This run uses the IHP SG13G2 PDK with a modified .lib file. The gates' delay, capacitance and power values were changed, so the results differ from those of the original IHP SG13G2. The other PDK files (.lef, .gds, wire RC) are unchanged.

**src/rtl/dmux4_dispatcher.sv**
```systemverilog
// dmux4_dispatcher: buffered 4-way valid/ready demultiplexer with addressed/rotate steering and per-channel delivery counters
module dmux4_dispatcher #(
    parameter int WIDTH = 16,
    parameter int CNT_W = 8
) (
    input  logic               clk,
    input  logic               rst_n,
    input  logic               mode,
    input  logic               in_valid,
    output logic               in_ready,
    input  logic [WIDTH-1:0]   in_data,
    input  logic [1:0]         in_sel,
    output logic [3:0]         out_valid,
    input  logic [3:0]         out_ready,
    output logic [4*WIDTH-1:0] out_data,
    output logic [1:0]         rr_ptr,
    input  logic [1:0]         cnt_sel,
    output logic [CNT_W-1:0]   cnt_value,
    input  logic               cnt_clr
);
    typedef enum logic {EMPTY, FULL} state_e;

    logic [1:0]            dest;
    logic                  accept;
    logic [3:0]            drain;
    logic [1:0]            rr_q, rr_d;
    logic [3:0][CNT_W-1:0] cnt_all;

    assign dest      = mode ? rr_q : in_sel;
    assign in_ready  = rst_n && (!out_valid[dest] || out_ready[dest]);
    assign accept    = in_valid && in_ready;
    assign drain     = out_valid & out_ready;
    assign rr_ptr    = rr_q;
    assign cnt_value = cnt_all[cnt_sel];

    // round-robin pointer steps once per accepted word in rotate mode only
    always_comb rr_d = (accept && mode) ? rr_q + 2'd1 : rr_q;

    // pointer register
    always_ff @(posedge clk or negedge rst_n)
        if (!rst_n) rr_q <= '0;
        else        rr_q <= rr_d;

    for (genvar g = 0; g < 4; g++) begin : g_ch
        state_e            st_q, st_d;
        logic [WIDTH-1:0]  data_q, data_d;
        logic [CNT_W-1:0]  cnt_q, cnt_d;
        logic              load;

        assign load                     = accept && (dest == 2'(g));
        assign out_valid[g]             = (st_q == FULL);
        assign out_data[g*WIDTH +: WIDTH] = data_q;
        assign cnt_all[g]               = cnt_q;

        // holding register: a load wins over a drain so a same-cycle refill leaves no bubble
        always_comb begin
            st_d   = st_q;
            data_d = data_q;
            if (load) begin
                st_d   = FULL;
                data_d = in_data;
            end else if (drain[g]) begin
                st_d = EMPTY;
            end
        end

        // saturating delivery counter; clear dominates a coincident increment
        always_comb cnt_d = cnt_clr ? '0 : (drain[g] && cnt_q != '1) ? cnt_q + CNT_W'(1) : cnt_q;

        // per-channel state, data and counter registers
        always_ff @(posedge clk or negedge rst_n)
            if (!rst_n) begin
                st_q   <= EMPTY;
                data_q <= '0;
                cnt_q  <= '0;
            end else begin
                st_q   <= st_d;
                data_q <= data_d;
                cnt_q  <= cnt_d;
            end
    end
endmodule
```
**config.mk**
```make
export PLATFORM = ihp-sg13g2
export DESIGN_NAME = dmux4_dispatcher
export DESIGN_NICKNAME = d
export VERILOG_FILES = /design/src/rtl/dmux4_dispatcher.sv
export SDC_FILE = /design/constraint.sdc
export NUM_CORES = 1
export LEC_CHECK = 0
export BUFFER_PORTS_ARGS = -buffer_cell sg13g2_buf_2
export CORE_UTILIZATION = 60
export CTS_BUF_LIST = sg13g2_buf_8
export DETAILED_ROUTE_END_ITERATION = 8
export LIB_FILES = /design/modified/sg13g2_stdcell_typ_1p20V_25C.lib
export PLACE_DENSITY_LB_ADDON = 0.12
export SLEW_MARGIN = 20
export SYNTH_ARGS = -nofsm -noshare
export SYNTH_HDL_FRONTEND = slang
export SYNTH_SLANG_ARGS = --single-unit
```
**constraint.sdc**
```tcl
create_clock -name clk -period 4.2 [get_ports clk]
set_input_delay 0.84 -clock clk [delete_from_list [all_inputs] [get_ports clk]]
set_output_delay 0.84 -clock clk [all_outputs]
set_load 0.02 [all_outputs]
```
**ihp-sg13g2_excerpts/config.mk**
```make
# From ihp-sg13g2/config.mk (excerpt)
# The design's config.mk overrides what is set with ?=.
export DONT_USE_CELLS += \
sg13g2_lgcp_1 \
sg13g2_sighold \
sg13g2_slgcp_1 \
sg13g2_dfrbp_2
export IO_PLACER_V ?= Metal2
export IO_PLACER_H ?= Metal3
export CORE_MARGIN ?= 17.5
export PLACE_DENSITY ?= 0.65
export MIN_ROUTING_LAYER    ?= Metal2
export MAX_ROUTING_LAYER    ?= Metal5
```
**ihp-sg13g2_excerpts/tech.lef**
```lef
# From ihp-sg13g2/lef/sg13g2_tech.lef (excerpt)
LAYER Metal2
  TYPE ROUTING ;
  DIRECTION VERTICAL ;
  PITCH 0.48 ;
  WIDTH 0.20 ;
END Metal2
LAYER Metal3
  TYPE ROUTING ;
  DIRECTION HORIZONTAL ;
  PITCH 0.42 ;
  WIDTH 0.20 ;
END Metal3
LAYER Metal4
  TYPE ROUTING ;
  DIRECTION VERTICAL ;
  PITCH 0.48 ;
  WIDTH 0.20 ;
END Metal4
LAYER Metal5
  TYPE ROUTING ;
  DIRECTION HORIZONTAL ;
  PITCH 0.42 ;
  WIDTH 0.20 ;
END Metal5
# From ihp-sg13g2/lef/sg13g2_stdcell.lef (excerpt)
SITE CoreSite
  CLASS CORE ;
  SIZE 0.48 BY 3.78 ;
END CoreSite
```
**ihp-sg13g2_excerpts/setRC.tcl**
```tcl
# From ihp-sg13g2/setRC.tcl (excerpt)
# Resistance in kohm and capacitance in pF, per um of wire. Final timing uses extracted values instead.
set_layer_rc -layer Metal2 -resistance 2.53519E-03 -capacitance 1.69121E-04
set_layer_rc -layer Metal3 -resistance 1.54329E-03 -capacitance 1.82832E-04
set_layer_rc -layer Metal4 -resistance 6.31424E-04 -capacitance 1.66454E-04
set_layer_rc -layer Metal5 -resistance 6.84051E-04 -capacitance 8.57431E-05
set_wire_rc -signal -resistance 2.07259E-03 -capacitance 1.73072E-04
set_wire_rc -clock -resistance 2.48603E-03 -capacitance 1.44812E-04
```
**ihp-sg13g2_excerpts/modified/cells.lib**
```liberty
/* modified .lib (not the original values) */
/* An excerpt, not the whole library; the values are the modified ones that the flow read. It holds,
   for a selection of cell families, the type with the most total area after synthesis of run 1. It
   also covers part of the worst setup path after synthesis of run 1. Some of that path's arcs have
   their delay table, with only the index points near the path's slews and loads. Of an arc's
   conditions, only those that set its delay on the path are kept. The other tables are samples, cut
   to their first index points. Other cells, attributes and tables are omitted. */
/* /design/modified/sg13g2_stdcell_typ_1p20V_25C.lib (modified) */
library (sg13g2_stdcell_typ_1p20V_25C) {
  delay_model : table_lookup;
  capacitive_load_unit (1,pf);
  leakage_power_unit : "1pW";
  time_unit : "1ns";
  voltage_unit : "1V";
  nom_voltage : 1.2;
  power_lut_template (POWER_7x7ds1) {
    variable_1 : input_transition_time;
    variable_2 : total_output_net_capacitance;
  }
  lu_table_template (TIMING_DELAY_7x7ds1) {
    variable_1 : input_net_transition;
    variable_2 : total_output_net_capacitance;
  }
  power_lut_template (passive_POWER_7x1ds1) {
    variable_1 : input_transition_time;
  }
  cell (sg13g2_a21oi_1) {
    area : 9.072;
    cell_leakage_power : 43.5013;
    pin (Y) {
      direction : "output";
      function : "!((A1*A2)+B1)";
      max_capacitance : 0.3;
      timing () {
        related_pin : "A1";
        timing_sense : negative_unate;
        timing_type : combinational;
        cell_rise (TIMING_DELAY_7x7ds1) {
          index_1 ("0.0186, 0.0966");
          index_2 ("0.001, 0.0234");
          values ( \
            "0.0483175, 0.184064", \
            "0.0748272, 0.217497" \
          );
        }
      }
      internal_power () {
        related_pin : "B1";
        rise_power (POWER_7x7ds1) {
          index_1 ("0.0186, 0.0966");
          index_2 ("0.001, 0.0234");
          values ( \
            "0.00271188, 0.00325296", \
            "0.00264, 0.00295201" \
          );
        }
      }
    }
    pin (A1) {
      direction : "input";
      capacitance : 0.00455102;
    }
    pin (A2) {
      direction : "input";
      capacitance : 0.00460473;
    }
    pin (B1) {
      direction : "input";
      capacitance : 0.00434622;
    }
  }
  cell (sg13g2_and4_1) {
    area : 14.5152;
    cell_leakage_power : 103.298;
    pin (X) {
      direction : "output";
      function : "(A*B*C*D)";
      max_capacitance : 0.3;
      timing () {
        related_pin : "A";
        timing_sense : positive_unate;
        timing_type : combinational;
        cell_rise (TIMING_DELAY_7x7ds1) {
          index_1 ("0.0186, 0.0966, 0.174");
          index_2 ("0.001, 0.0234, 0.039");
          values ( \
            "0.117196, 0.202549, 0.249485", \
            "0.148176, 0.234235, 0.281087", \
            "0.173478, 0.260482, 0.307646" \
          );
        }
      }
    }
    pin (A) {
      direction : "input";
      capacitance : 0.00277263;
    }
    pin (B) {
      direction : "input";
      capacitance : 0.00292007;
    }
    pin (C) {
      direction : "input";
      capacitance : 0.00291469;
    }
    pin (D) {
      direction : "input";
      capacitance : 0.00292401;
    }
  }
  cell (sg13g2_buf_1) {
    area : 7.2576;
    pin (X) {
      direction : "output";
      function : "A";
      max_capacitance : 0.3;
      timing () {
        related_pin : "A";
        timing_sense : positive_unate;
        timing_type : combinational;
        cell_rise (TIMING_DELAY_7x7ds1) {
          index_1 ("0.0186, 0.0966, 0.174");
          index_2 ("0.039, 0.0648, 0.108, 0.18");
          values ( \
            "0.287593, 0.417782, 0.635254, 0.997705", \
            "0.349104, 0.479089, 0.696893, 1.05917", \
            "0.387961, 0.518165, 0.735678, 1.0985" \
          );
        }
      }
    }
    pin (A) {
      direction : "input";
      capacitance : 0.00334982;
    }
  }
  cell (sg13g2_buf_8) {
    area : 23.5872;
    cell_leakage_power : 526.444;
    pin (X) {
      direction : "output";
      function : "A";
      max_capacitance : 2.4;
    }
    pin (A) {
      direction : "input";
      capacitance : 0.0126774;
    }
  }
  cell (sg13g2_dfrbpq_1) {
    area : 48.9888;
    cell_leakage_power : 362.466;
    pin (Q) {
      direction : "output";
      function : "IQ";
      max_capacitance : 0.3;
      timing () {
        related_pin : "CLK";
        timing_sense : non_unate;
        timing_type : rising_edge;
        cell_rise (TIMING_DELAY_7x7ds1) {
          index_1 ("0.0186, 0.0966, 0.174");
          index_2 ("0.001, 0.0234, 0.039");
          values ( \
            "0.207895, 0.294669, 0.35228", \
            "0.257864, 0.345404, 0.403168", \
            "0.292004, 0.379383, 0.437132" \
          );
        }
      }
    }
    pin (CLK) {
      direction : "input";
      capacitance : 0.00315744;
      internal_power () {
        rise_power (passive_POWER_7x1ds1) {
          index_1 ("0.0186, 0.0966, 0.174");
          values ( \
            "0.0135876, 0.0131124, 0.0131449" \
          );
        }
      }
    }
    pin (D) {
      direction : "input";
      capacitance : 0.00161837;
    }
    pin (RESET_B) {
      direction : "input";
      capacitance : 0.00579879;
    }
    ff (IQ,IQN) {
      clear : "RESET_B'";
      clocked_on : "CLK";
      next_state : "D";
    }
  }
  cell (sg13g2_inv_1) {
    area : 5.4432;
    cell_leakage_power : 34.0217;
    pin (Y) {
      direction : "output";
      function : "!(A)";
      max_capacitance : 0.3;
      timing () {
        related_pin : "A";
        timing_sense : negative_unate;
        timing_type : combinational;
        cell_rise (TIMING_DELAY_7x7ds1) {
          index_1 ("0.0186, 0.0966");
          index_2 ("0.001, 0.0234");
          values ( \
            "0.034343, 0.141778", \
            "0.0665218, 0.212723" \
          );
        }
      }
    }
    pin (A) {
      direction : "input";
      capacitance : 0.00329757;
    }
  }
  cell (sg13g2_mux2_1) {
    area : 18.144;
    cell_leakage_power : 147.803;
    pin (X) {
      direction : "output";
      function : "(!S*A0)+(S*A1)";
      max_capacitance : 0.3;
      internal_power () {
        related_pin : "S";
        rise_power (POWER_7x7ds1) {
          index_1 ("0.0186, 0.0966, 0.174");
          index_2 ("0.001, 0.0234");
          values ( \
            "0.00780602, 0.00813334", \
            "0.00772747, 0.00803819", \
            "0.00770064, 0.00795047" \
          );
        }
      }
    }
    pin (A0) {
      direction : "input";
      capacitance : 0.0035313;
    }
    pin (A1) {
      direction : "input";
      capacitance : 0.00366345;
    }
    pin (S) {
      direction : "input";
      capacitance : 0.00641389;
    }
  }
  cell (sg13g2_mux4_1) {
    area : 38.1024;
    pin (X) {
      direction : "output";
      function : "(A0*(!S0*!S1))+(A1*(S0*!S1))+(A2*(!S0*S1))+(A3*(S0*S1))";
      max_capacitance : 0.3;
      timing () {
        related_pin : "S0";
        timing_sense : negative_unate;
        timing_type : combinational;
        when : "(A2 * !A3 * S1)";
        cell_fall (TIMING_DELAY_7x7ds1) {
          index_1 ("0.3294, 0.6408, 1.263, 2.5074");
          index_2 ("0.001, 0.0234");
          values ( \
            "0.439335, 0.558511", \
            "0.521506, 0.641078", \
            "0.640822, 0.761189", \
            "0.806744, 0.92968" \
          );
        }
      }
    }
    pin (A0) {
      direction : "input";
      capacitance : 0.00353365;
    }
    pin (A1) {
      direction : "input";
      capacitance : 0.00350487;
    }
    pin (A2) {
      direction : "input";
      capacitance : 0.00353193;
    }
    pin (A3) {
      direction : "input";
      capacitance : 0.00361037;
    }
    pin (S0) {
      direction : "input";
      capacitance : 0.010476;
    }
    pin (S1) {
      direction : "input";
      capacitance : 0.00637292;
    }
  }
  cell (sg13g2_nand3_1) {
    area : 9.072;
    cell_leakage_power : 61.0294;
    pin (Y) {
      direction : "output";
      function : "!(A*B*C)";
      max_capacitance : 0.3;
      timing () {
        related_pin : "A";
        timing_sense : negative_unate;
        timing_type : combinational;
        cell_rise (TIMING_DELAY_7x7ds1) {
          index_1 ("0.0186, 0.0966");
          index_2 ("0.001, 0.0234");
          values ( \
            "0.0394526, 0.137656", \
            "0.0759131, 0.203847" \
          );
        }
      }
    }
    pin (A) {
      direction : "input";
      capacitance : 0.00417567;
    }
    pin (B) {
      direction : "input";
      capacitance : 0.00436376;
    }
    pin (C) {
      direction : "input";
      capacitance : 0.0043198;
    }
  }
  cell (sg13g2_nor2_1) {
    area : 7.2576;
    cell_leakage_power : 42.291;
    pin (Y) {
      direction : "output";
      function : "!(A+B)";
      max_capacitance : 0.3;
      timing () {
        related_pin : "A";
        timing_sense : negative_unate;
        timing_type : combinational;
        cell_rise (TIMING_DELAY_7x7ds1) {
          index_1 ("0.0186, 0.0966");
          index_2 ("0.001, 0.0234");
          values ( \
            "0.0645998, 0.266292", \
            "0.10104, 0.314222" \
          );
        }
      }
    }
    pin (A) {
      direction : "input";
      capacitance : 0.00346638;
    }
    pin (B) {
      direction : "input";
      capacitance : 0.00332773;
    }
  }
  cell (sg13g2_o21ai_1) {
    area : 9.072;
    cell_leakage_power : 64.5864;
    pin (Y) {
      direction : "output";
      function : "!((A1+A2)*B1)";
      max_capacitance : 0.3;
      timing () {
        related_pin : "A1";
        timing_sense : negative_unate;
        timing_type : combinational;
        cell_rise (TIMING_DELAY_7x7ds1) {
          index_1 ("0.0186, 0.0966, 0.174");
          index_2 ("0.001, 0.0234, 0.039");
          values ( \
            "0.112294, 0.375693, 0.556053", \
            "0.160185, 0.430134, 0.610969", \
            "0.191325, 0.476725, 0.658222" \
          );
        }
      }
    }
    pin (A1) {
      direction : "input";
      capacitance : 0.00428187;
    }
    pin (A2) {
      direction : "input";
      capacitance : 0.00424256;
    }
    pin (B1) {
      direction : "input";
      capacitance : 0.00407623;
    }
  }
  cell (sg13g2_or3_1) {
    area : 12.7008;
    cell_leakage_power : 92.6615;
    pin (X) {
      direction : "output";
      function : "(A+B+C)";
      max_capacitance : 0.3;
      timing () {
        related_pin : "A";
        timing_sense : positive_unate;
        timing_type : combinational;
        cell_rise (TIMING_DELAY_7x7ds1) {
          index_1 ("0.0186, 0.0966");
          index_2 ("0.001, 0.0234");
          values ( \
            "0.1091, 0.223413", \
            "0.178197, 0.293176" \
          );
        }
      }
    }
    pin (A) {
      direction : "input";
      capacitance : 0.00274988;
    }
    pin (B) {
      direction : "input";
      capacitance : 0.00267929;
    }
    pin (C) {
      direction : "input";
      capacitance : 0.00254726;
    }
  }
}
```
# results with the modified .lib
Cells and area after synthesis of run 1, for the excerpt's cell types

Cells by type:

| cell type        | count | area (um^2) |
|---|---|---|
| dfrbpq_1         | 102   | 4996.9 |
| mux2_1           | 63    | 1143.1 |
| mux4_1           | 8     | 304.8 |
| a21oi_1          | 23    | 208.7 |
| nor2_1           | 21    | 152.4 |
| o21ai_1          | 15    | 136.1 |
| buf_8            | 5     | 117.9 |
| and4_1           | 8     | 116.1 |
| nand3_1          | 12    | 108.9 |
| buf_1            | 13    | 94.3 |
| or3_1            | 4     | 50.8 |
| inv_1            | 7     | 38.1 |
| other types (17) | 91    | 1032.4 |
| all cells        | 372   | 8500.5 |

Worst setup path after synthesis of run 1, arc by arc

OpenSTA, ideal clock, no wires.

Path type: input -> output
Arrival at the input port: 0.8400 ns

Arc by arc:

| cell type | pins  | edges      | input transition (ns) | fanout | load (pF) | cell delay (ns) | arrival at the output (ns) |
|---|---|---|---|---|---|---|---|
| buf_1     | A->X  | rise->rise | 0.0000                | 8      | 0.0938    | 0.5493          | 1.3893 |
| mux4_1    | S0->X | rise->fall | 0.7022                | 1      | 0.0200    | 0.6348          | 2.0240 |

Arrival time: 2.0240 ns
Data required time: 3.3600 ns
Slack: 1.3360 ns

# results with the modified .lib
==> flow_summary.json, run 1 <==
{
  "viasPerCell": 6.198,
  "final_cell_mix": "buf_2 (112), dfrbpq_1 (102), mux2_1 (63)",
  "fin_crit_sh_pct": 77.25,
  "layout_commonest_cell": "buf_2",
  "seq_power_share_pct": 61.6,
  "metal3_length_um": 7293,
  "power_density_nw_per_um2": 373.7,
  "ys_seq_area_share_pct": 58.78,
  "dp_hpwl_um": 11970,
  "drtIter0Drc": 255,
  "critPathKind": "input pin to primary output",
  "gr-total-overflow": 0,
  "clock_sinks": 102,
  "crit_arrival_ns": 2.40,
  "syn-cell-area_um2": 8500,
  "ant_nets": 0,
  "swShare_pct": 21.59,
  "tightest_slew_ns": 0.6813,
  "power_mw": 3.687,
  "ys.flop_type": "dfrbpq_1",
  "cts_setup_buffers": 0,
  "cp_max_fo": 8,
  "rr_worst_depth": 6,
  "hold_depth": 2,
  "end_kind": "primary output",
  "min_period_ns": 3.245,
  "clockBufferDepth": 2,
  "drv_fanout": 1,
  "avgSynthCellArea_um2": 22.85,
  "post_drt_wl_per_cell_um": 29.56,
  "finClkSkew_ns": 0.007352,
  "setup_violations": 0,
  "drt_pass1_iterations": 4,
  "num_rows": 31,
  "syn_to_final_growth_pct": 16.07,
  "grt_pass1_wl_um": 24080,
  "cts_resized": 0,
  "yosysUniqueCellTypes": 29,
  "port_buffers": 107,
  "grt_pass1_vias": 3493,
  "violations": "max-fanout violations",
  "required_ns": 3.36,
  "p_leak_nw": 191.9,
  "syn_nets": 401,
  "synthCells": 372,
  "drcViolationCount": 0,
  "outcome": "finished with violations",
  "drive_above_1_share_pct": 28.10,
  "grt_max_degree": 17,
  "fin_setup_tns_ns": 0,
  "clockRootBuffer": "buf_8",
  "hold_path.class": "register to register",
  "path_clk_slew_ns": 0.07,
  "layout.nets": 537,
  "fp.dieH_um": 154.0,
  "coreArea_um2": 13890,
  "ys_warn_count": 1,
  "start_util_pct": 61.19,
  "grt_usage_pct": 8.920,
  "cts_tree": "done",
  "antenna_cells": 0,
  "dieArea_um2": 23720,
  "p_clk_share_pct": 17.8,
  "cts_buffers": 17,
  "dr_wl_metal4_um": 80,
  "start_kind": "input pin",
  "maxSlewViolCount": 0,
  "ir_drop_uv": 8575,
  "wl_metal2_um": 7880,
  "cts_hold_buf": 0,
  "ys_seq_elements": 102,
  "tap_cells": 0,
  "boundaryPins": 108,
  "fmax_mhz": 308.2,
  "maxCapViolations": 0,
  "htreeDepth": 4,
  "die_x_um": 154.0,
  "clk_latency_ns": 0.53,
  "p_int_mw": 2.891,
  "relSlewSlack_pct": 72.83,
  "antenna_found_initial": 0,
  "switchingPower_mw": 0.7961,
  "rsz0062_at_grt": "no",
  "routed_wl_um": 15250,
  "dr_total_vias": 3198,
  "hold_viol": 0,
  "place.gp.congestion": 0.5249,
  "p_comb_share_pct": 20.5
}
-- final cells by class --
type | count | area (um^2)
sequential | 102 | 4997
fill | 595 | 4026
multi-input combinational | 241 | 3164
timing repair buffer | 139 | 1212
clock buffer | 17 | 401.0
clock inverter | 10 | 54.43
inverter | 7 | 38.10
-- Yosys cell counts, types with 2 or more instances --
library cell  count  area [um^2]
a21oi_1          23        208.7
and2_1            9        81.65
and3_1            5        63.50
and4_1            8        116.1
buf_1            13        94.35
buf_4             3        43.55
buf_8             5        117.9
dfrbpq_1        102         4997
inv_1             7        38.10
mux2_1           63         1143
mux2_2           11        219.5
mux4_1            8        304.8
nand2_1          14        101.6
nand2_2           2        21.77
nand2b_1          6        54.43
nand3_1          12        108.9
nand4_1           5        54.43
nor2_1           21        152.4
nor2b_1          10        90.72
nor3_1           16        145.2
o21ai_1          15        136.1
or2_1             4        36.29
or3_1             4        50.80
-- power by group through the flow --
stage	combinational (mW)	clock [mW]	sequential, mW
2_1_floorplan	0.251	0	2.45
6_report	0.758	0.657	2.27
3_3_place_gp	0.757	0	2.31
4_1_cts	0.769	0.664	2.28
3_5_place_dp	0.767	0	2.31
5_1_grt	0.805	0.699	2.30
-- path summary, 6_finish.rpt --
kind / from / end / slack, ns
hold / removal: g_ch[2].cnt_q[0] / g_ch[2].cnt_q[0] / 0.46
max in group asynchronous: rst_n / g_ch[3].data_q[3] / 1.54
min in group asynchronous: rst_n / rr_ptr[1] / 0.71
hold reg to reg: g_ch[2].cnt_q[0] / g_ch[2].cnt_q[0] / 0.46
setup reg to reg: rr_ptr[1] / g_ch[2].data_q[10] / 1.65
setup / recovery: mode / in_ready / 0.96
-- flip-flops by register name, summed over array words and instances, names as in the netlist --
name,flops
rr_ptr,2
g_ch.st_q,4
g_ch.data_q,64
g_ch.cnt_q,32
-- critical path, stage by stage --
cell and delay, ns:
buf_2 0.16, mux2_2 0.34, buf_1 0.27, mux2_2 0.32, mux2_1 0.19, and2_1 0.10
buf_2 0.19
-- logic make-up (layout without fill, tap and decap cells) --
logic type | after synthesis | in the layout | share of synthesized area (%)
DFF | 102 | 102 | 58.78
buffers and inverters | 29 | 173 | 3.991
AOI/OAI and AO/OA | 38 | 38 | 4.055
and+or+nand+nor | 121 | 121 | 13.55
muxes | 82 | 82 | 19.62
-- layer usage --
metal / part of all wire, % / track usage [%] / up-vias
Metal4: 0.52 / 0 / 0
Metal5: 0 / 0 / -
Metal3: 48 / 15.05 / 25
Metal2: 52 / 21.33 / 1485
Metal1: - / - / 1688
-- per-stage QoR --
| step | cell area, um^2 | worst slack, ns | hold slack (ns) | utilization [%] | std cells |
|---|---|---|---|---|---|
| 3_3_place_gp | 9411 | 0.9564 | 0.4345 | 67.74 | 489 |
| 3_5_place_dp | 9411 | 0.9377 | 0.4378 | 67.74 | 489 |
| 5_1_grt | 9867 | 0.8954 | 0.4996 | 71.02 | 516 |
| 2_1_floorplan | 8500 | 1.336 | 0.3929 | - | 372 |
| 6_report | 9867 | 0.9554 | 0.4613 | 71.02 | 516 |
| 4_1_cts | 9867 | 0.9512 | 0.4652 | 71.02 | 516 |
(Power assumes the default switching activity.)
==> inputs of run 2 (changes only) <==
- CORE_UTILIZATION: 60 -> 56
- clock period: 4.2 -> 3 ns (I/O delays scaled with it)
# results with the modified .lib
==> run 2 against run 1 <==
Clock skew hardly changed. The run still ends with max-fanout violations unresolved. Critical path type is now register to primary output. Utilization decreased by 4.4 points. Final cell count up 0.97%. Critical endpoint unchanged. Sequential power rose by 40%.
==> flow_summary.json, run 2 (same netlist as run 1, synthesis figures left out) <==
{
  "cts_hold_buf": 0,
  "ant_nets": 0,
  "violations": "max-fanout violations",
  "required_ns": 2.40,
  "rsz0062_at_grt": "no",
  "tightest_slew_ns": 0.5596,
  "cts_buffers": 17,
  "coreArea_um2": 14860,
  "dp_hpwl_um": 12070,
  "top_regs": "g_ch.data_q (64), g_ch.cnt_q (32), g_ch.st_q (4)",
  "drive_above_1_share_pct": 27.06,
  "grt_pass1_vias": 3518,
  "hold_viol": 0,
  "layout_commonest_cell": "buf_2",
  "layout.cells.non_filler": 521,
  "maxCapViolations": 0,
  "clk_latency_ns": 0.53,
  "dp_cells": 494,
  "dieArea_um2": 25030,
  "grt_max_degree": 17,
  "layout.nets": 542,
  "maxSlewViolCount": 0,
  "cts_setup_buffers": 0,
  "start_util_pct": 57.19,
  "fin_setup_tns_ns": 0,
  "fin_crit_sh_pct": 87.56,
  "grt_pass1_wl_um": 23720,
  "power_density_nw_per_um2": 519.4,
  "fin_hold_ws_ns": 0.3813,
  "die_x_um": 158.2,
  "boundaryPins": 108,
  "dr_total_vias": 3180,
  "outcome": "finished with violations",
  "relSlewSlack_pct": 77.68,
  "final_cell_mix": "buf_2 (107), dfrbpq_1 (102), mux2_1 (63)",
  "cts_resized": 0,
  "grt_usage_pct": 8.360,
  "regMostFlops": "g_ch.data_q",
  "cp_max_fo": 8,
  "gr-total-overflow": 0,
  "fmax_mhz": 380.7,
  "htreeDepth": 4,
  "drt_pass1_iterations": 4,
  "end_kind": "primary output",
  "p_leak_nw": 220.4,
  "placed_cell_area_um2": 9446,
  "clockRootBuffer": "buf_8",
  "path_clk_slew_ns": 0.07,
  "drtIter0Drc": 139,
  "routed_wl_um": 15020,
  "critPathKind": "register to primary output",
  "place.gp.congestion": 0.5526,
  "drv_fanout": 1,
  "final_area_um2": 9901,
  "fp.dieH_um": 158.2,
  "clockBufferDepth": 2,
  "antenna_found_initial": 0,
  "antenna_cells": 0,
  "finalWorstSetupSlack_ns": 0.3732,
  "start_kind": "register",
  "drcViolationCount": 0,
  "post_drt_wl_per_cell_um": 28.83,
  "syn_to_final_growth_pct": 16.48,
  "clock_sinks": 102,
  "min_period_ns": 2.627,
  "finClkSkew_ns": 0.006867,
  "tap_cells": 0,
  "ir_drop_uv": 6218,
  "setup_violations": 0,
  "cts_tree": "done",
  "power_mw": 5.142,
  "num_rows": 32,
  "crit_arrival_ns": 2.03,
  "viasPerCell": 6.104,
  "final_core_utilization_pct": 66.61,
  "largest_register_ffs": 64,
  "port_buffers": 107,
  "hold_path.class": "input pin to register",
  "dp_worst_setup_slack_ns": 0.3572
}
run 2: changes by cell type in the layout (fill, tap and decap cells not counted), sizes merged:
cell / previous run / this run
buf: 156 / 161
run 2: final cells by class:
cell class | count | area, um^2
timing repair buffer | 144 | 1246
clock inverter | 10 | 54.43
inverter | 7 | 38.10
fill | 695 | 4962
multi-input combinational | 241 | 3164
sequential | 102 | 4997
clock buffer | 17 | 401.0
run 2: layer usage:
layer | vias to the layer above | GRT usage [%] | routed length (um)
Metal5 | - | 0 | 23
Metal4 | 6 | 0 | 159
Metal3 | 44 | 14.41 | 7165
Metal2 | 1420 | 19.55 | 7671
Metal1 | 1710 | - | -
run 2: report_power, final:
group          switching [mW]  total, mW  internal, mW
Combinational           0.518       1.05         0.532
Sequential              0.199       3.18          2.99
Clock                   0.376      0.908         0.532
Total                    1.09       5.14          4.05
run 2: critical path, stage by stage, from the launching register on:
cell and delay [ns]:
dfrbpq_1 0.35, mux2_2 0.35, mux2_2 0.34, mux2_1 0.19, and2_1 0.09, buf_2 0.19
run 2: final timing paths:
check,startpoint,to,slack (ns),cells after the start
setup reg to reg,rr_ptr[0],g_ch[1].data_q[9],0.84,5
min in group asynchronous,rst_n,g_ch[3].data_q[11],0.82,2
max in group asynchronous,rst_n,g_ch[3].cnt_q[7],1.04,4
hold reg to reg,g_ch[1].cnt_q[7],g_ch[1].cnt_q[7],0.46,2
hold / removal,cnt_clr,g_ch[0].cnt_q[3],0.38,2
setup / recovery,rr_ptr[1],in_ready,0.37,5
==> inputs of run 3 (changes only) <==
- BUFFER_PORTS_ARGS: -buffer_cell sg13g2_buf_2 -> default
- CORE_UTILIZATION: 56 -> 63
- DONT_BUFFER_PORTS: default -> 1
# results with the modified .lib
==> run 3 against run 2 <==
The flow still finishes with violations (max-fanout violations). Routed wire length decreased by 4.3%. Register-to-register slack got worse by 0.15 ns. Fmax decreased by 0.62%. Setup slack got worse by 0.016 ns. Clock skew decreased by 0.0017 ns. Flip-flop and latch count unchanged. Non-clock buffer count decreased by 130. Via count decreased by 13%. Worst hold slack got worse by 0.26 ns. Total power decreased by 7.5%. Combinational power decreased by 67%. Critical path type unchanged. Critical endpoint unchanged. Largest cell class unchanged. Highest routed layer is now Metal4.
==> flow_summary.json, run 3 (same netlist as run 1, synthesis figures left out) <==
{
  "outcome": "finished with violations",
  "violations": "max-fanout violations",
  "start_kind": "register",
  "clk_latency_ns": 0.53,
  "finClkSkew_ns": 0.005185,
  "dp_hpwl_um": 10630,
  "path_clk_slew_ns": 0.07,
  "dieArea_um2": 22850,
  "hold_viol": 0,
  "relSlewSlack_pct": 79.91,
  "port_buffers": 0,
  "layout_commonest_cell": "dfrbpq_1",
  "required_ns": 2.40,
  "final_cell_mix": "dfrbpq_1 (102), mux2_1 (63), a21oi_1 (23)",
  "cts_hold_buf": 0,
  "rr_worst_depth": 5,
  "die_x_um": 151.2,
  "crit_arrival_ns": 2.04,
  "cts_setup_buffers": 0,
  "tap_cells": 0,
  "fp.dieH_um": 151.2,
  "place.gp.congestion": 0.5501,
  "fmax_mhz": 378.3,
  "routed_wl_um": 14370,
  "drt_pass1_iterations": 4,
  "cp_max_fo": 7,
  "start_util_pct": 64.80,
  "rsz0062_at_grt": "no",
  "dr_total_vias": 2772,
  "drcViolationCount": 0,
  "clockBufferDepth": 2,
  "metal3_length_um": 6713,
  "gr-total-overflow": 0,
  "dp_cells": 364,
  "grtUsagemetal3_pct": 14.56,
  "end_kind": "primary output",
  "maxCapViolations": 0,
  "viasPerCell": 7.090,
  "regMostFlops": "g_ch.data_q",
  "drive_above_1_share_pct": 9.463,
  "use_metal4_pct": 0,
  "hold_path.class": "input pin to register",
  "boundaryPins": 108,
  "grt.busiest_layer": "Metal2",
  "htreeDepth": 4,
  "setup_violations": 0,
  "min_to": "g_ch[1].cnt_q[3]",
  "fillCellCount": 577,
  "p_clk_share_pct": 19.3,
  "min_period_ns": 2.643,
  "hp-start": "cnt_clr",
  "swShare_pct": 20.81,
  "placed_cell_area_um2": 8324,
  "largest_register_ffs": 64,
  "switchingPower_mw": 0.9901,
  "ant_nets": 0,
  "maxSlewViolCount": 0,
  "num_rows": 30,
  "top_regs": "g_ch.data_q (64), g_ch.cnt_q (32), g_ch.st_q (4)",
  "post_drt_wl_per_cell_um": 36.76,
  "hold_depth": 1,
  "fin_crit_sh_pct": 88.11,
  "final_area_um2": 8780,
  "p_int_mw": 3.768,
  "grt_pass1_vias": 2901,
  "fin_setup_tns_ns": 0,
  "p_leak_nw": 190.2,
  "wl_metal2_um": 7494,
  "antenna_found_initial": 0,
  "ir_drop_uv": 4707,
  "grt_max_degree": 107,
  "cts_tree": "done",
  "seq_power_share_pct": 73.4,
  "syn_to_final_growth_pct": 3.287,
  "p_comb_share_pct": 7.3,
  "metal2_usage_pct": 21.02,
  "timing.rr.start": "rr_ptr[0]",
  "drv_fanout": 1,
  "coreArea_um2": 13120,
  "tightest_slew_ns": 0.5036,
  "dr_wl_metal4_um": 166,
  "critPathKind": "register to primary output",
  "grt_pass1_wl_um": 21850,
  "power_density_nw_per_um2": 542.0,
  "layout.cells.non_filler": 391,
  "rrSetupSlack_ns": 0.69,
  "layout.nets": 412,
  "cts_buffers": 17,
  "drtIter0Drc": 180,
  "clock_sinks": 102,
  "rr_endpoint": "g_ch[3].data_q[8]",
  "antenna_cells": 0,
  "grt_usage_pct": 8.723,
  "cts_resized": 0,
  "clockRootBuffer": "buf_8"
}
==> run 3: changes by cell type in the layout (fill, tap and decap cells not counted) <==
| cell | change |
|---|---|
| buf_4 | +2 |
| buf_2 | -106 |
| buf_1 | -26 |
==> run 3: cell type report <==
class	count	area (um^2)	share of cell area, %
repair buffers	14	125.2	1.426
clock buffers	17	401.0	4.567
clock inverters	10	54.43	0.6200
inverters	7	38.10	0.4340
multi-input cells	241	3164	36.04
flip-flops and latches	102	4997	56.91
==> run 3: worst max-delay path by stage <==
| stage | from | to | slack (ns) | cells past startpoint |
|---|---|---|---|---|
| 6_report | rr_ptr[1] | in_ready | 0.36 | 4 |
| 2_1_floorplan | cnt_sel[1] | cnt_value[0] | 0.62 | 2 |
| 3_3_place_gp | mode | g_ch[3].data_q[10] | 0.61 | 5 |
| 3_5_place_dp | mode | g_ch[3].data_q[9] | 0.51 | 5 |
| 5_1_grt | g_ch[3].st_q | in_ready | 0.18 | 4 |
| 4_1_cts | rr_ptr[1] | in_ready | 0.32 | 4 |
==> run 3: worst max-delay path, stage by stage (launching register included) <==
cell	delay (ns)
dfrbpq_1	0.42
mux2_2	0.40
mux2_2	0.35
mux2_1	0.19
and2_1	0.15
==> run 3: power by group through the flow <==
stage	registers, mW	clock network, mW	logic [mW]
CTS	3.51	0.929	0.348
floorplan	3.42	0	0.351
global placement	3.56	0	0.335
detailed placement	3.55	0	0.356
global route	3.55	0.980	0.383
finish	3.49	0.917	0.348
==> run 3: stage by stage <==
step	util, %	total power [mW]	hold slack [ns]	setup WS [ns]
finish	66.93	4.758	0.1243	0.3568
global route	66.93	4.911	0.1037	0.1833
CTS	66.93	4.792	0.1160	0.3166
detailed placement	63.46	3.907	0.4314	0.5090
global placement	63.46	3.893	0.4225	0.6100
floorplan	-	3.776	0.3929	0.6159
==> run 3: layer usage <==
metal / vias to the layer above / share of wire, %
Metal1: 1441 / -
Metal2: 1299 / 52
Metal3: 32 / 47
Metal4: 0 / 1.2
Metal5: - / 0
